<file path="src/rtl/mips_pkg.sv">
// Shared MIPS multiply/divide definitions: op encodings, FSM states, default width.
package mips_pkg;
  localparam int MD_WIDTH = 32;

  localparam logic [2:0] MD_MULT  = 3'd0;
  localparam logic [2:0] MD_MULTU = 3'd1;
  localparam logic [2:0] MD_DIV   = 3'd2;
  localparam logic [2:0] MD_DIVU  = 3'd3;
  localparam logic [2:0] MD_MTHI  = 3'd4;
  localparam logic [2:0] MD_MTLO  = 3'd5;

  typedef enum logic [1:0] {
    MD_IDLE = 2'd0,
    MD_RUN  = 2'd1,
    MD_FIX  = 2'd2
  } md_state_e;
endpackage

</file>
<file path="src/rtl/mips_muldiv_unit_if.sv">
// Control-unit side handshake and HI/LO read bus of the multiply/divide unit.
interface mips_muldiv_unit_if #(parameter int WIDTH = mips_pkg::MD_WIDTH) ();
  logic             start;
  logic [2:0]       op;
  logic [WIDTH-1:0] rs;
  logic [WIDTH-1:0] rt;
  logic             busy;
  logic             done;
  logic [WIDTH-1:0] hi;
  logic [WIDTH-1:0] lo;

  modport master (output start, op, rs, rt, input busy, done, hi, lo);
  modport slave  (input start, op, rs, rt, output busy, done, hi, lo);
endinterface

</file>
<file path="src/rtl/mips_muldiv_core.sv">
// One-bit-per-step datapath: shift-add multiply or restoring divide on unsigned magnitudes.
module mips_muldiv_core #(
  parameter int WIDTH = 32
) (
  input  logic             clk,
  input  logic             reset,
  input  logic             init_i,
  input  logic [WIDTH-1:0] init_lo_i,
  input  logic             step_i,
  input  logic             div_i,
  input  logic [WIDTH-1:0] opnd_i,
  output logic [WIDTH-1:0] hi_o,
  output logic [WIDTH-1:0] lo_o
);
  logic [WIDTH-1:0] hi_q, lo_q, hi_d, lo_d;
  logic [WIDTH:0]   add_sum, rem_sh;
  logic             rem_geq;

  always_comb begin
    add_sum = {1'b0, hi_q} + {1'b0, opnd_i};
    rem_sh  = {hi_q, lo_q[WIDTH-1]};
    rem_geq = rem_sh >= {1'b0, opnd_i};
    hi_d    = hi_q;
    lo_d    = lo_q;
    if (div_i) begin
      // Remainder stays below the divisor, so the difference always fits in WIDTH bits.
      hi_d = rem_geq ? (rem_sh[WIDTH-1:0] - opnd_i) : rem_sh[WIDTH-1:0];
      lo_d = {lo_q[WIDTH-2:0], rem_geq};
    end else if (lo_q[0]) begin
      hi_d = add_sum[WIDTH:1];
      lo_d = {add_sum[0], lo_q[WIDTH-1:1]};
    end else begin
      hi_d = {1'b0, hi_q[WIDTH-1:1]};
      lo_d = {hi_q[0], lo_q[WIDTH-1:1]};
    end
  end

  always_ff @(posedge clk) begin
    if (reset) begin
      hi_q <= '0;
      lo_q <= '0;
    end else if (init_i) begin
      hi_q <= '0;
      lo_q <= init_lo_i;
    end else if (step_i) begin
      hi_q <= hi_d;
      lo_q <= lo_d;
    end
  end

  assign hi_o = hi_q;
  assign lo_o = lo_q;
endmodule

</file>
<file path="src/rtl/mips_muldiv_unit.sv">
// MIPS HI/LO owner: sequences the iterative core, applies sign fix-up, handles MTHI/MTLO.
module mips_muldiv_unit
  import mips_pkg::*;
#(
  parameter int WIDTH = MD_WIDTH
) (
  input logic               clk,
  input logic               reset,
  mips_muldiv_unit_if.slave md
);
  localparam int CW = $clog2(WIDTH);

  md_state_e        state_q;
  logic [CW-1:0]    cnt_q;
  logic             busy_q, done_q, div_q, neg_a_q, neg_b_q, rt_zero_q;
  logic [WIDTH-1:0] hi_q, lo_q, rs_q, opnd_q;

  logic             sgn_in, accept, start_md, step;
  logic [WIDTH-1:0] mag_rs, mag_rt, init_lo, core_hi, core_lo, fix_hi, fix_lo;
  logic [2*WIDTH-1:0] prod;

  // Signed forms run on magnitudes; the most-negative value maps onto itself as unsigned.
  always_comb begin
    sgn_in   = (md.op == MD_MULT) || (md.op == MD_DIV);
    mag_rs   = (sgn_in && md.rs[WIDTH-1]) ? -md.rs : md.rs;
    mag_rt   = (sgn_in && md.rt[WIDTH-1]) ? -md.rt : md.rt;
    init_lo  = md.op[1] ? mag_rs : mag_rt;
    accept   = md.start && !busy_q;
    start_md = accept && !md.op[2];
    step     = state_q == MD_RUN;
  end

  mips_muldiv_core #(.WIDTH(WIDTH)) u_core (
    .clk       (clk),
    .reset     (reset),
    .init_i    (start_md),
    .init_lo_i (init_lo),
    .step_i    (step),
    .div_i     (div_q),
    .opnd_i    (opnd_q),
    .hi_o      (core_hi),
    .lo_o      (core_lo)
  );

  always_comb begin
    prod   = {core_hi, core_lo};
    fix_hi = core_hi;
    fix_lo = core_lo;
    if (!div_q) begin
      if (neg_a_q ^ neg_b_q) prod = -prod;
      fix_hi = prod[2*WIDTH-1:WIDTH];
      fix_lo = prod[WIDTH-1:0];
    end else if (rt_zero_q) begin
      fix_hi = rs_q;
      fix_lo = '1;
    end else begin
      fix_lo = (neg_a_q ^ neg_b_q) ? -core_lo : core_lo;
      fix_hi = neg_a_q ? -core_hi : core_hi;
    end
  end

  always_ff @(posedge clk) begin
    if (reset) begin
      state_q   <= MD_IDLE;
      cnt_q     <= '0;
      busy_q    <= 1'b0;
      done_q    <= 1'b0;
      div_q     <= 1'b0;
      neg_a_q   <= 1'b0;
      neg_b_q   <= 1'b0;
      rt_zero_q <= 1'b0;
      rs_q      <= '0;
      opnd_q    <= '0;
      hi_q      <= '0;
      lo_q      <= '0;
    end else begin
      done_q <= 1'b0;
      case (state_q)
        MD_IDLE: begin
          busy_q <= 1'b0;
          if (accept) begin
            case (md.op)
              MD_MULT, MD_MULTU, MD_DIV, MD_DIVU: begin
                state_q   <= MD_RUN;
                busy_q    <= 1'b1;
                cnt_q     <= '0;
                div_q     <= md.op[1];
                neg_a_q   <= sgn_in && md.rs[WIDTH-1];
                neg_b_q   <= sgn_in && md.rt[WIDTH-1];
                rt_zero_q <= md.rt == '0;
                rs_q      <= md.rs;
                opnd_q    <= md.op[1] ? mag_rt : mag_rs;
              end
              MD_MTHI: begin
                hi_q   <= md.rs;
                done_q <= 1'b1;
              end
              MD_MTLO: begin
                lo_q   <= md.rs;
                done_q <= 1'b1;
              end
              default: ;
            endcase
          end
        end
        MD_RUN: begin
          cnt_q <= cnt_q + CW'(1);
          if (cnt_q == CW'(WIDTH - 1)) state_q <= MD_FIX;
        end
        MD_FIX: begin
          // busy stays up through the done cycle and drops with it on the next edge.
          hi_q    <= fix_hi;
          lo_q    <= fix_lo;
          done_q  <= 1'b1;
          state_q <= MD_IDLE;
        end
        default: state_q <= MD_IDLE;
      endcase
    end
  end

  assign md.busy = busy_q;
  assign md.done = done_q;
  assign md.hi   = hi_q;
  assign md.lo   = lo_q;
endmodule
</file>
<file path="src/flat_wrapper.sv">
// flat-port wrapper written by rule: the top's interface ports become plain ports
module mips_muldiv_unit_flat import mips_pkg::*;
#(
  parameter int WIDTH = MD_WIDTH
)
  (clk, reset, md_start, md_op, md_rs, md_rt, md_busy, md_done, md_hi, md_lo);
  mips_muldiv_unit_if #(.WIDTH(WIDTH)) md_i ();
  input logic clk;
  input logic reset;
  input wire logic [$bits(md_i.start)-1:0] md_start;
  input wire logic [$bits(md_i.op)-1:0] md_op;
  input wire logic [$bits(md_i.rs)-1:0] md_rs;
  input wire logic [$bits(md_i.rt)-1:0] md_rt;
  output wire logic [$bits(md_i.busy)-1:0] md_busy;
  output wire logic [$bits(md_i.done)-1:0] md_done;
  output wire logic [$bits(md_i.hi)-1:0] md_hi;
  output wire logic [$bits(md_i.lo)-1:0] md_lo;
  assign md_i.start = md_start;
  assign md_i.op = md_op;
  assign md_i.rs = md_rs;
  assign md_i.rt = md_rt;
  assign md_busy = md_i.busy;
  assign md_done = md_i.done;
  assign md_hi = md_i.hi;
  assign md_lo = md_i.lo;
  mips_muldiv_unit #(.WIDTH(WIDTH)) u_core (.clk(clk), .reset(reset), .md(md_i));
endmodule
</file>
<file path="config.mk">
export PLATFORM = ihp-sg13g2
export DESIGN_NAME = mips_muldiv_unit_flat
export DESIGN_NICKNAME = d
export VERILOG_FILES = /design/src/rtl/mips_pkg.sv /design/src/rtl/mips_muldiv_unit_if.sv /design/src/rtl/mips_muldiv_core.sv /design/src/rtl/mips_muldiv_unit.sv /design/src/flat_wrapper.sv
export SDC_FILE = /design/constraint.sdc
export NUM_CORES = 1
export LEC_CHECK = 0
export BUFFER_PORTS_ARGS = -buffer_cell sg13g2_buf_1
export CAP_MARGIN = 40
export CORE_ASPECT_RATIO = 1.25
export CORE_MARGIN = 35
export CORE_UTILIZATION = 50
export CTS_CLUSTER_DIAMETER = 30
export CTS_CLUSTER_SIZE = 8
export DETAILED_ROUTE_END_ITERATION = 8
export PLACE_DENSITY = 0.76
export SYNTH_ARGS = -nofsm -noshare
export SYNTH_HDL_FRONTEND = slang
export SYNTH_HIERARCHICAL = 1
export SYNTH_SLANG_ARGS = --single-unit
</file>
<file path="constraint.sdc">
create_clock -name clk -period 6.9 [get_ports clk]
set_input_delay 0.69 -clock clk [delete_from_list [all_inputs] [get_ports clk]]
set_output_delay 0.69 -clock clk [all_outputs]
set_load 0.01 [all_outputs]
</file>
### Word level (Yosys, flattened, before mapping)

Index checks and enable logic that the tools add are counted.

* output and inout bits: 66
* register bits after elaboration: 205
* latch bits: 0
* logic and storage cells: 94
* bits in read-only memories: 0
* memories kept: 0
* bits of input ports: 70
* RAM bits: 0

* shifts and indexed selects: 0
* div/mod/pow operators: 0
* multiply operators: 0
* bitwise gates (word level): 1
* reductions and logical operators: 21
* multiplexer cells: 36
* equal/unequal tests: 13
* add/sub/neg operators: 8
* order comparisons: 1

Operator list (number)
* 32-bit two-way mux: 21
* 32-bit negation: 4
* 32-bit case mux with 2 select lines: 2
* 64-bit two-way mux: 1
* 64-bit negation: 1
* 32-bit by 32-bit adder with 33-bit output: 1
* 33-bit by 32-bit >= comparator with 1-bit output: 1
* 32-bit zero test: 1
* 32-bit subtractor: 1
* 3-bit AND reduction: 5
* 5-bit two-way mux: 2
* 5-bit case mux with 2 select lines: 1
* 2-bit by 1-bit != test with 1-bit output (second input constant): 4
* 3-bit by 2-bit == test with 1-bit output (second input constant): 2
* 3-bit == test (second input constant): 2
* 2-bit two-way mux: 3
* 2-bit nonzero test: 3
* 5-bit by 1-bit adder with 5-bit output (second input constant): 1
* 5-bit == test (second input constant): 1
* 1-bit logical AND: 4
* 1-bit two-way mux: 4
* 2-bit case mux with 2 select lines: 1
* 2-bit OR reduction: 2
* 4-bit OR reduction: 1
* other kinds (10): 11

### Depth between registers and ports, before layout

Gate-level depths: netlist of run 1.

* word-level depth: 6
* mapped depth: 18
* gate-level depth less buffers: 12

### Cells and area by module

Netlist of run 1, hierarchy kept.

Modules (own cells, without submodules)
* mips_muldiv_unit: cells an instance 1539, instances 1, area an instance 20300.5 um^2
* mips_muldiv_core: cells an instance 1236, instances 1, area an instance 14405.7 um^2

### Worst setup path after synthesis of run 1

Ideal clock, no wire load.

* path type: register to register
* start point: reg u_core.u_core.hi_q[7] (netlist: u_core/u_core/hi_o[7])
* end point: reg u_core.u_core.hi_q[31] (netlist: u_core/u_core/hi_o[31])
* period minus slack after synthesis: 2.231 ns
* path slack: 4.669 ns
* cell stages (with the launch flop): 16
* arrival: 2.106 ns
* path through: dfrbpq_1 -> buf_4 -> nand2b_1 -> nand3_1 -> or4_1 -> a221oi_1 -> o21ai_1 -> buf_4 -> a21o_1 -> buf_4 -> and2_2 -> a221oi_1 -> xnor2_1 -> mux2_1 -> a221oi_1 -> nor3_2

* longest elaborated chain between the ends: 3

RTL lines
* start: declaration: line mips_muldiv_core.sv:15 `logic [WIDTH-1:0] hi_q, lo_q, hi_d, lo_d;`
* start signal: assignment: line mips_muldiv_core.sv:46 `hi_q <= hi_d;`
* 32-bit by 32-bit adder with 33-bit output (tied with other cells): line mips_muldiv_core.sv:20 `add_sum = {1'b0, hi_q} + {1'b0, opnd_i};`
* 32-bit two-way mux, on equally long branches: line mips_muldiv_core.sv:29, mips_muldiv_core.sv:27
* 32-bit two-way mux (*): line mips_muldiv_core.sv:25 `if (div_i) begin`

Mark *: on every way between the ends. The rest lies on a longest branch, timed or not.
A chain may end at the register's enable or synchronous reset.

### Worst setup path after layout of run 1

* start point: reg u_core.u_core.hi_q[5] (netlist: u_core/u_core/hi_o[5])
* end point: reg u_core.u_core.hi_q[1] (netlist: u_core/u_core/hi_o[1])

* longest elaborated chain between the ends: 3

RTL lines
* 33-bit by 32-bit >= comparator with 1-bit output: line mips_muldiv_core.sv:22 `rem_geq = rem_sh >= {1'b0, opnd_i};`
* 32-bit two-way mux: line mips_muldiv_core.sv:27 `hi_d = rem_geq ? (rem_sh[WIDTH-1:0] - opnd_i) : rem_sh[WIDTH-1:0];`
* 32-bit two-way mux: line mips_muldiv_core.sv:25

No other way between the ends.

==> results.cfg, run 1 <==
[status]
status = finished, final reports clean

[global_routing]
grt_util_metal2 = 0.269
metal4_usage = 0.0205
grt_pass1_vias = 20478
grt.busiest_layer = Metal2
grtUsageTotal = 0.116
gr-usage-metal3 = 0.184
grt_remaining_overflow = 0
grt_pass1_wl_um = 150000
grt_max_degree = 9
antenna_found_initial = 0

[route]
drt_iter0_drc = 2251
viasPerCell = 6.91
wl_um = 103000
wl_metal3_um = 45700
drtPass1Iterations = 5
wl_metal4_um = 12500
post-route-drc-count = 0
drt-wirelength-per-cell_um = 32.0
drt-metal2-wl_um = 44200
postRouteAntennaNets = 0
dr_total_vias = 22251

[yosys]
yosysWarnings = 5
syn_area_sq_mm = 0.0347
synth_top_cells_by_area = dfrbpq_1, a21oi_1, nor2_1
syn-mean-instance-area_sq_um = 12.5
synth.distinct_cells = 37
yosysSeqAreaShare = 0.289
synth-main-ff-cell = dfrbpq_1
synth_top_area_frac = 0.289
ys_ff_latch = 205
netlist_instances = 2775
synth_top_area_cell = dfrbpq_1

[setup_path]
arrival_ns = 3.22
critPathLaunchType = flop
timing.rr.start = u_core/u_core/hi_o[5]
crit_fanout = 8
worstPathRequired_ns = 7.05
critical_path_class = flop to flop
startpoint = u_core/u_core/hi_o[5]
cp-end-kind = flop

[cells_and_area]
fin_area_sq_mm = 0.0404
final_cell_mix = buf_1, nor2_1, nand2_1
fillerInstances = 3846
drive_gt1_frac = 0.0360
syn_to_final_growth_pct = 16.4
fin_cells = 3220
final_common_cell = buf_1
post-route-util = 0.590
diodes = 0
num-nets-final = 3249

[power_and_ir_drop]
p_leak_nw = 1950
switching_share = 0.234
vdd_drop_max_mv = 3.28
internal_power_mw = 3.48
pwr-share-seq = 0.380
clockPowerShare = 0.469
power.switching_mw = 1.07
combPwrFrac = 0.151
powerDensity_mw_per_mm2 = 113
total_power_mw = 4.55

[clock_tree]
cts_setup_buffers = 0
clock_latency_ns = 0.29
hold_buffers = 0
cts_buffers = 60
cts_sinks = 205
ctsHtreeMaxLevel = 3
cts_resized = 0
cts_tree = built
root_buffer = buf_16
clock_path_buffers = 3
cts.reportedPaths.clkPinSlew_ns = 0.02

[sta]
fin_crit_ns = 3.07
finalSetupTns_ns = 0
slew_violations = 0
worstMarginPinSlew_ns = 0.695
rsz0062_at_grt = false
hold_viol = 0
setup_ws_ns = 3.83
hold_slack_ns = 0.289
timing.fmax_mhz = 326
drv_fanout = 0
finalClockSkew_ns = 0.0137
fin_crit_sh = 0.445
relSlewSlack = 0.723
setup-violations-final = 0

[place]
post_dp_cell_area_sq_mm = 0.0369
place_hpwl_um = 84700
gp_congestion = 0.598
dp_slack_ns = 3.96
io_buffers = 135
dp.cells = 3117

[floorplanning]
die_x_um = 306
nWellTaps = 0
core_area_sq_mm = 0.0685
start_util = 0.507
die_area_sq_mm = 0.111
rows = 77
dieHeight_um = 365
io_pins = 136

[min_path]
hp-start = u_core/md.lo[17]
hold_path.class = flop to flop

[run]
cap_violations = 0
## area by class of cell
type	count	area [sq um]	area share
clock buffers	76	3340	0.0826
repair buffers	402	2920	0.0722
flip-flops and latches	205	10000	0.249
clock inverters	27	200	0.00494
tie cells	205	1490	0.0368
inverters	97	528	0.0131
multi-input cells	2208	21900	0.542
## state kept, by name (all words and copies together) (netlist names), 2 cells and up
signal / cells
u_core/rs_q: 32
u_core/opnd_q: 32
u_core/u_core/lo_o: 32
u_core/state_q: 2
u_core/md.lo: 32
u_core/u_core/hi_o: 32
u_core/cnt_q: 5
u_core/md.hi: 32
## worst max-delay path, cell delays in order, from the launching register on
cell,delay [ns]
dfrbpq_1,0.23
buf_1,0.17
nor2b_1,0.13
a21o_1,0.13
a221oi_1,0.19
a221oi_1,0.21
o21ai_1,0.38
a221oi_1,0.16
or4_1,0.26
and3_1,0.17
buf_1,0.14
nor2_2,0.15
buf_1,0.24
mux2_1,0.21
nand2b_1,0.08
o21ai_1,0.08
## worst paths after layout
check | end | slack, ns | cells after the start
worst max-delay path | u_core/u_core/hi_o[1] | 3.83 | 15
worst min-delay path | u_core/md.lo[17] | 0.29 | 2
worst max register to register | u_core/u_core/hi_o[1] | 3.83 | 15
worst min register to register | u_core/md.lo[17] | 0.29 | 2
## cells in the mapped netlist, types with 9 or more instances
| master | instances |
|---|---|
| xor2_1 | 44 |
| nor2b_1 | 48 |
| buf_2 | 48 |
| mux2_1 | 74 |
| buf_4 | 14 |
| buf_1 | 193 |
| or3_1 | 21 |
| nand3_1 | 78 |
| a22oi_1 | 40 |
| a21o_1 | 21 |
| nand2_1 | 311 |
| nor2_1 | 341 |
| a21oi_1 | 287 |
| or4_1 | 10 |
| nor4_1 | 46 |
| inv_1 | 97 |
| nand3b_1 | 18 |
| dfrbpq_1 | 205 |
| and3_1 | 37 |
| o21ai_1 | 265 |
| a221oi_1 | 77 |
| nand4_1 | 24 |
| nand2b_1 | 72 |
| or2_1 | 42 |
| nor4_2 | 9 |
| nor3_1 | 117 |
| and2_1 | 43 |
| xnor2_1 | 160 |
## layer usage
layer / vias up / part of all wire
Metal1: 10345 / -
Metal4: 71 / 0.12
Metal5: - / 0.0073
Metal3: 1573 / 0.44
Metal2: 10262 / 0.43
## power groups by stage
stage	Sequential (mW)	Clock, mW	Combinational, mW
floorplan	1.71	0	0.501
global placement	1.74	0	0.641
detailed placement	1.74	0	0.658
CTS	1.73	2.13	0.664
global route	1.73	2.18	0.741
finish	1.73	2.13	0.688
## kinds of logic after synthesis
family | count (synthesis) | share of synthesized area
buffers and inverters | 360 | 0.0794
XOR/XNOR | 204 | 0.0853
AND/OR/NAND/NOR | 1237 | 0.309
other | 2 | 0.000418
flip-flops | 205 | 0.289
AO/OA/AOI/OAI | 693 | 0.198
multiplexers | 74 | 0.0387
No activity file was read; power rests on OpenSTA's default activity.
==> run 2: changes to the inputs <==
--- a/config.mk
+++ b/config.mk
@@ -13,7 +13,7 @@
 export CTS_CLUSTER_DIAMETER = 30
 export CTS_CLUSTER_SIZE = 8
 export DETAILED_ROUTE_END_ITERATION = 8
-export PLACE_DENSITY = 0.76
+export PLACE_DENSITY = 0.79
 export SYNTH_ARGS = -nofsm -noshare
 export SYNTH_HDL_FRONTEND = slang
 export SYNTH_HIERARCHICAL = 1
==> constraint.sdc (replaced) <==
create_clock -name clk -period 2.8 [get_ports clk]
set_input_delay 0.28 -clock clk [delete_from_list [all_inputs] [get_ports clk]]
set_output_delay 0.28 -clock clk [all_outputs]
set_load 0.01 [all_outputs]
==> run 2 against run 1 <==
Effect of this change:
- flip-flop and latch count is the same
- combinational power grew to 2.5 times the previous value
- design area grew 0.66%
- first-iteration DRC count grew 10%
- die area is the same
- critical path type unchanged
- critical endpoint is now u_core/u_core/hi_o[31]
==> results.cfg, run 2 (same netlist as run 1, synthesis figures left out) <==
[status]
status = finished, final reports clean

[floorplanning]
die_area_sq_mm = 0.111
core_area_sq_mm = 0.0685
rows = 77
nWellTaps = 0
io_pins = 136
die_x_um = 306
start_util = 0.507
dieHeight_um = 365

[power_and_ir_drop]
powerDensity_mw_per_mm2 = 278
p_leak_nw = 1960
total_power_mw = 11.3
vdd_drop_max_mv = 6.93

[setup_path]
critPathBufInv = 1
crit_fanout = 8
path_delay_family = compound AO/OA/AOI/OAI gates
critical_path_class = flop to flop
ff2ff_setup_slack_ns = 0.20
cp-end-kind = flop
r2r_cells = 13
worstPathRequired_ns = 2.96
arrival_ns = 2.76
timing.rr.start = u_core/u_core/hi_o[1]
crit_path_top_delay_cell = a221oi_1
slowest_delay_ns = 0.31
r2r_end = u_core/u_core/hi_o[31]
critPathLaunchType = flop
crit_chain = buf_2 -> a22oi_1 -> o21ai_1 -> a221oi_1 -> a21oi_2 -> nor4_2 -> o21ai_1 -> a21o_1 -> a21oi_2 -> a21oi_1 -> or2_1 -> a221oi_1 -> nor3_2

[sta]
rsz0062_at_grt = false
finalClockSkew_ns = 0.0103
setup-violations-final = 0
drv_fanout = 0
finalSetupTns_ns = 0
slew_violations = 0
hold_viol = 0
worstMarginPinSlew_ns = 0.578
timing.fmax_mhz = 385
fin_crit_sh = 0.928
relSlewSlack = 0.770
fin_crit_ns = 2.60

[cells_and_area]
multiInputGateArea_sq_mm = 0.0219
final_cell_mix = buf_1, nor2_1, nand2_1
num-nets-final = 3275
syn_to_final_growth_pct = 17.2
drive_gt1_frac = 0.0406
final_common_cell = buf_1
post-route-util = 0.594
layout.area.seq_sq_mm = 0.0100
diodes = 0
fillerInstances = 3720

[route]
postRouteAntennaNets = 0
viasPerCell = 7.06
wl_um = 106000
drtPass1Iterations = 7
drt_iter0_drc = 2475
dr_total_vias = 22949
drt-wirelength-per-cell_um = 32.5
post-route-drc-count = 0

[place]
io_buffers = 135
place_hpwl_um = 86300
gp_congestion = 0.575

[min_path]
hold_end = u_core/rs_q[7]
hp-start = md_rs[7]
hold_path.class = input port to flop
whs_path_depth = 3

[global_routing]
grt_pass1_vias = 20964
grt_max_degree = 9
antenna_found_initial = 0
grtUsageTotal = 0.119
grt_remaining_overflow = 0
grt_pass1_wl_um = 155000

[run]
cap_violations = 0

[clock_tree]
cts_tree = built
clock_path_buffers = 3
clock_latency_ns = 0.29
cts.reportedPaths.clkPinSlew_ns = 0.02
root_buffer = buf_16
cts_sinks = 205
ctsHtreeMaxLevel = 3
cts_buffers = 59
## run 2: changes by cell type in the layout (fill, tap and decap cells not counted), moves of 3 or more
cell | previous run | this run
inv_2 | 8 | 12
buf_2 | 0 | 8
buf_4 | 0 | 3
buf_8 | 5 | 9
inv_4 | 7 | 3
buf_1 | 402 | 418
## run 2: routing by layer
layer	vias up	wire length, um	GRT usage
Metal1	10383	-	-
Metal2	10503	44200	0.279
Metal3	1971	44500	0.179
Metal4	92	15700	0.0272
Metal5	-	1180	0.00352
## run 2: cell type report
| type | count | share of cell area |
|---|---|---|
| multi-input cells | 2208 | 0.538 |
| flip-flops and latches | 205 | 0.247 |
| clock buffers | 79 | 0.0833 |
| repair buffers | 429 | 0.0774 |
| tie cells | 205 | 0.0366 |
| inverters | 97 | 0.0130 |
| clock inverters | 26 | 0.00442 |
## run 2: timing repair
item                                    4_1_cts  5_1_grt
endpoints found under the setup margin        0       12
gates resized for setup                       0        4
hold buffers                                  0        0
setup buffers                                 0        4
## run 2: through the flow
| stage | cells | setup WS (ns) | cell area [sq um] | hold slack, ns |
|---|---|---|---|---|
| after floorplan | 2978 | 0.569 | 36200 | 0.264 |
| after global placement | 3140 | 0.267 | 37100 | 0.278 |
| after detailed placement | 3140 | 0.167 | 37100 | 0.283 |
| after CTS | 3245 | 0.134 | 40600 | 0.149 |
| after global routing | 3249 | 0.0320 | 40700 | 0.185 |
| final | 3249 | 0.201 | 40700 | 0.238 |
## run 2: how the worst max path moves through the flow
stage                                from                      to  slack, ns  depth (start not counted)
floorplan           u_core/u_core/hi_o[7]  u_core/u_core/hi_o[31]       0.57                         15
global placement         u_core/opnd_q[1]   u_core/u_core/hi_o[7]       0.27                         14
detailed placement       u_core/opnd_q[1]   u_core/u_core/hi_o[7]       0.17                         14
CTS                      u_core/opnd_q[1]   u_core/u_core/hi_o[7]       0.13                         14
global route        u_core/u_core/hi_o[3]   u_core/u_core/hi_o[3]       0.03                         15
finish              u_core/u_core/hi_o[1]  u_core/u_core/hi_o[31]       0.20                         13
## run 2: power breakdown
group | total, mW | internal (mW) | switching, mW
sequential | 4.25 | 4.14 | 0.117
combinational | 1.74 | 0.615 | 1.13
clock | 5.31 | 3.89 | 1.41
## run 2: tightest hold or removal path: cells and delay by family
family                 cells  cell delay, ns
AO/OA/AOI/OAI              1            0.07
buffers and inverters      1            0.08
AND/OR/NAND/NOR            1            0.04
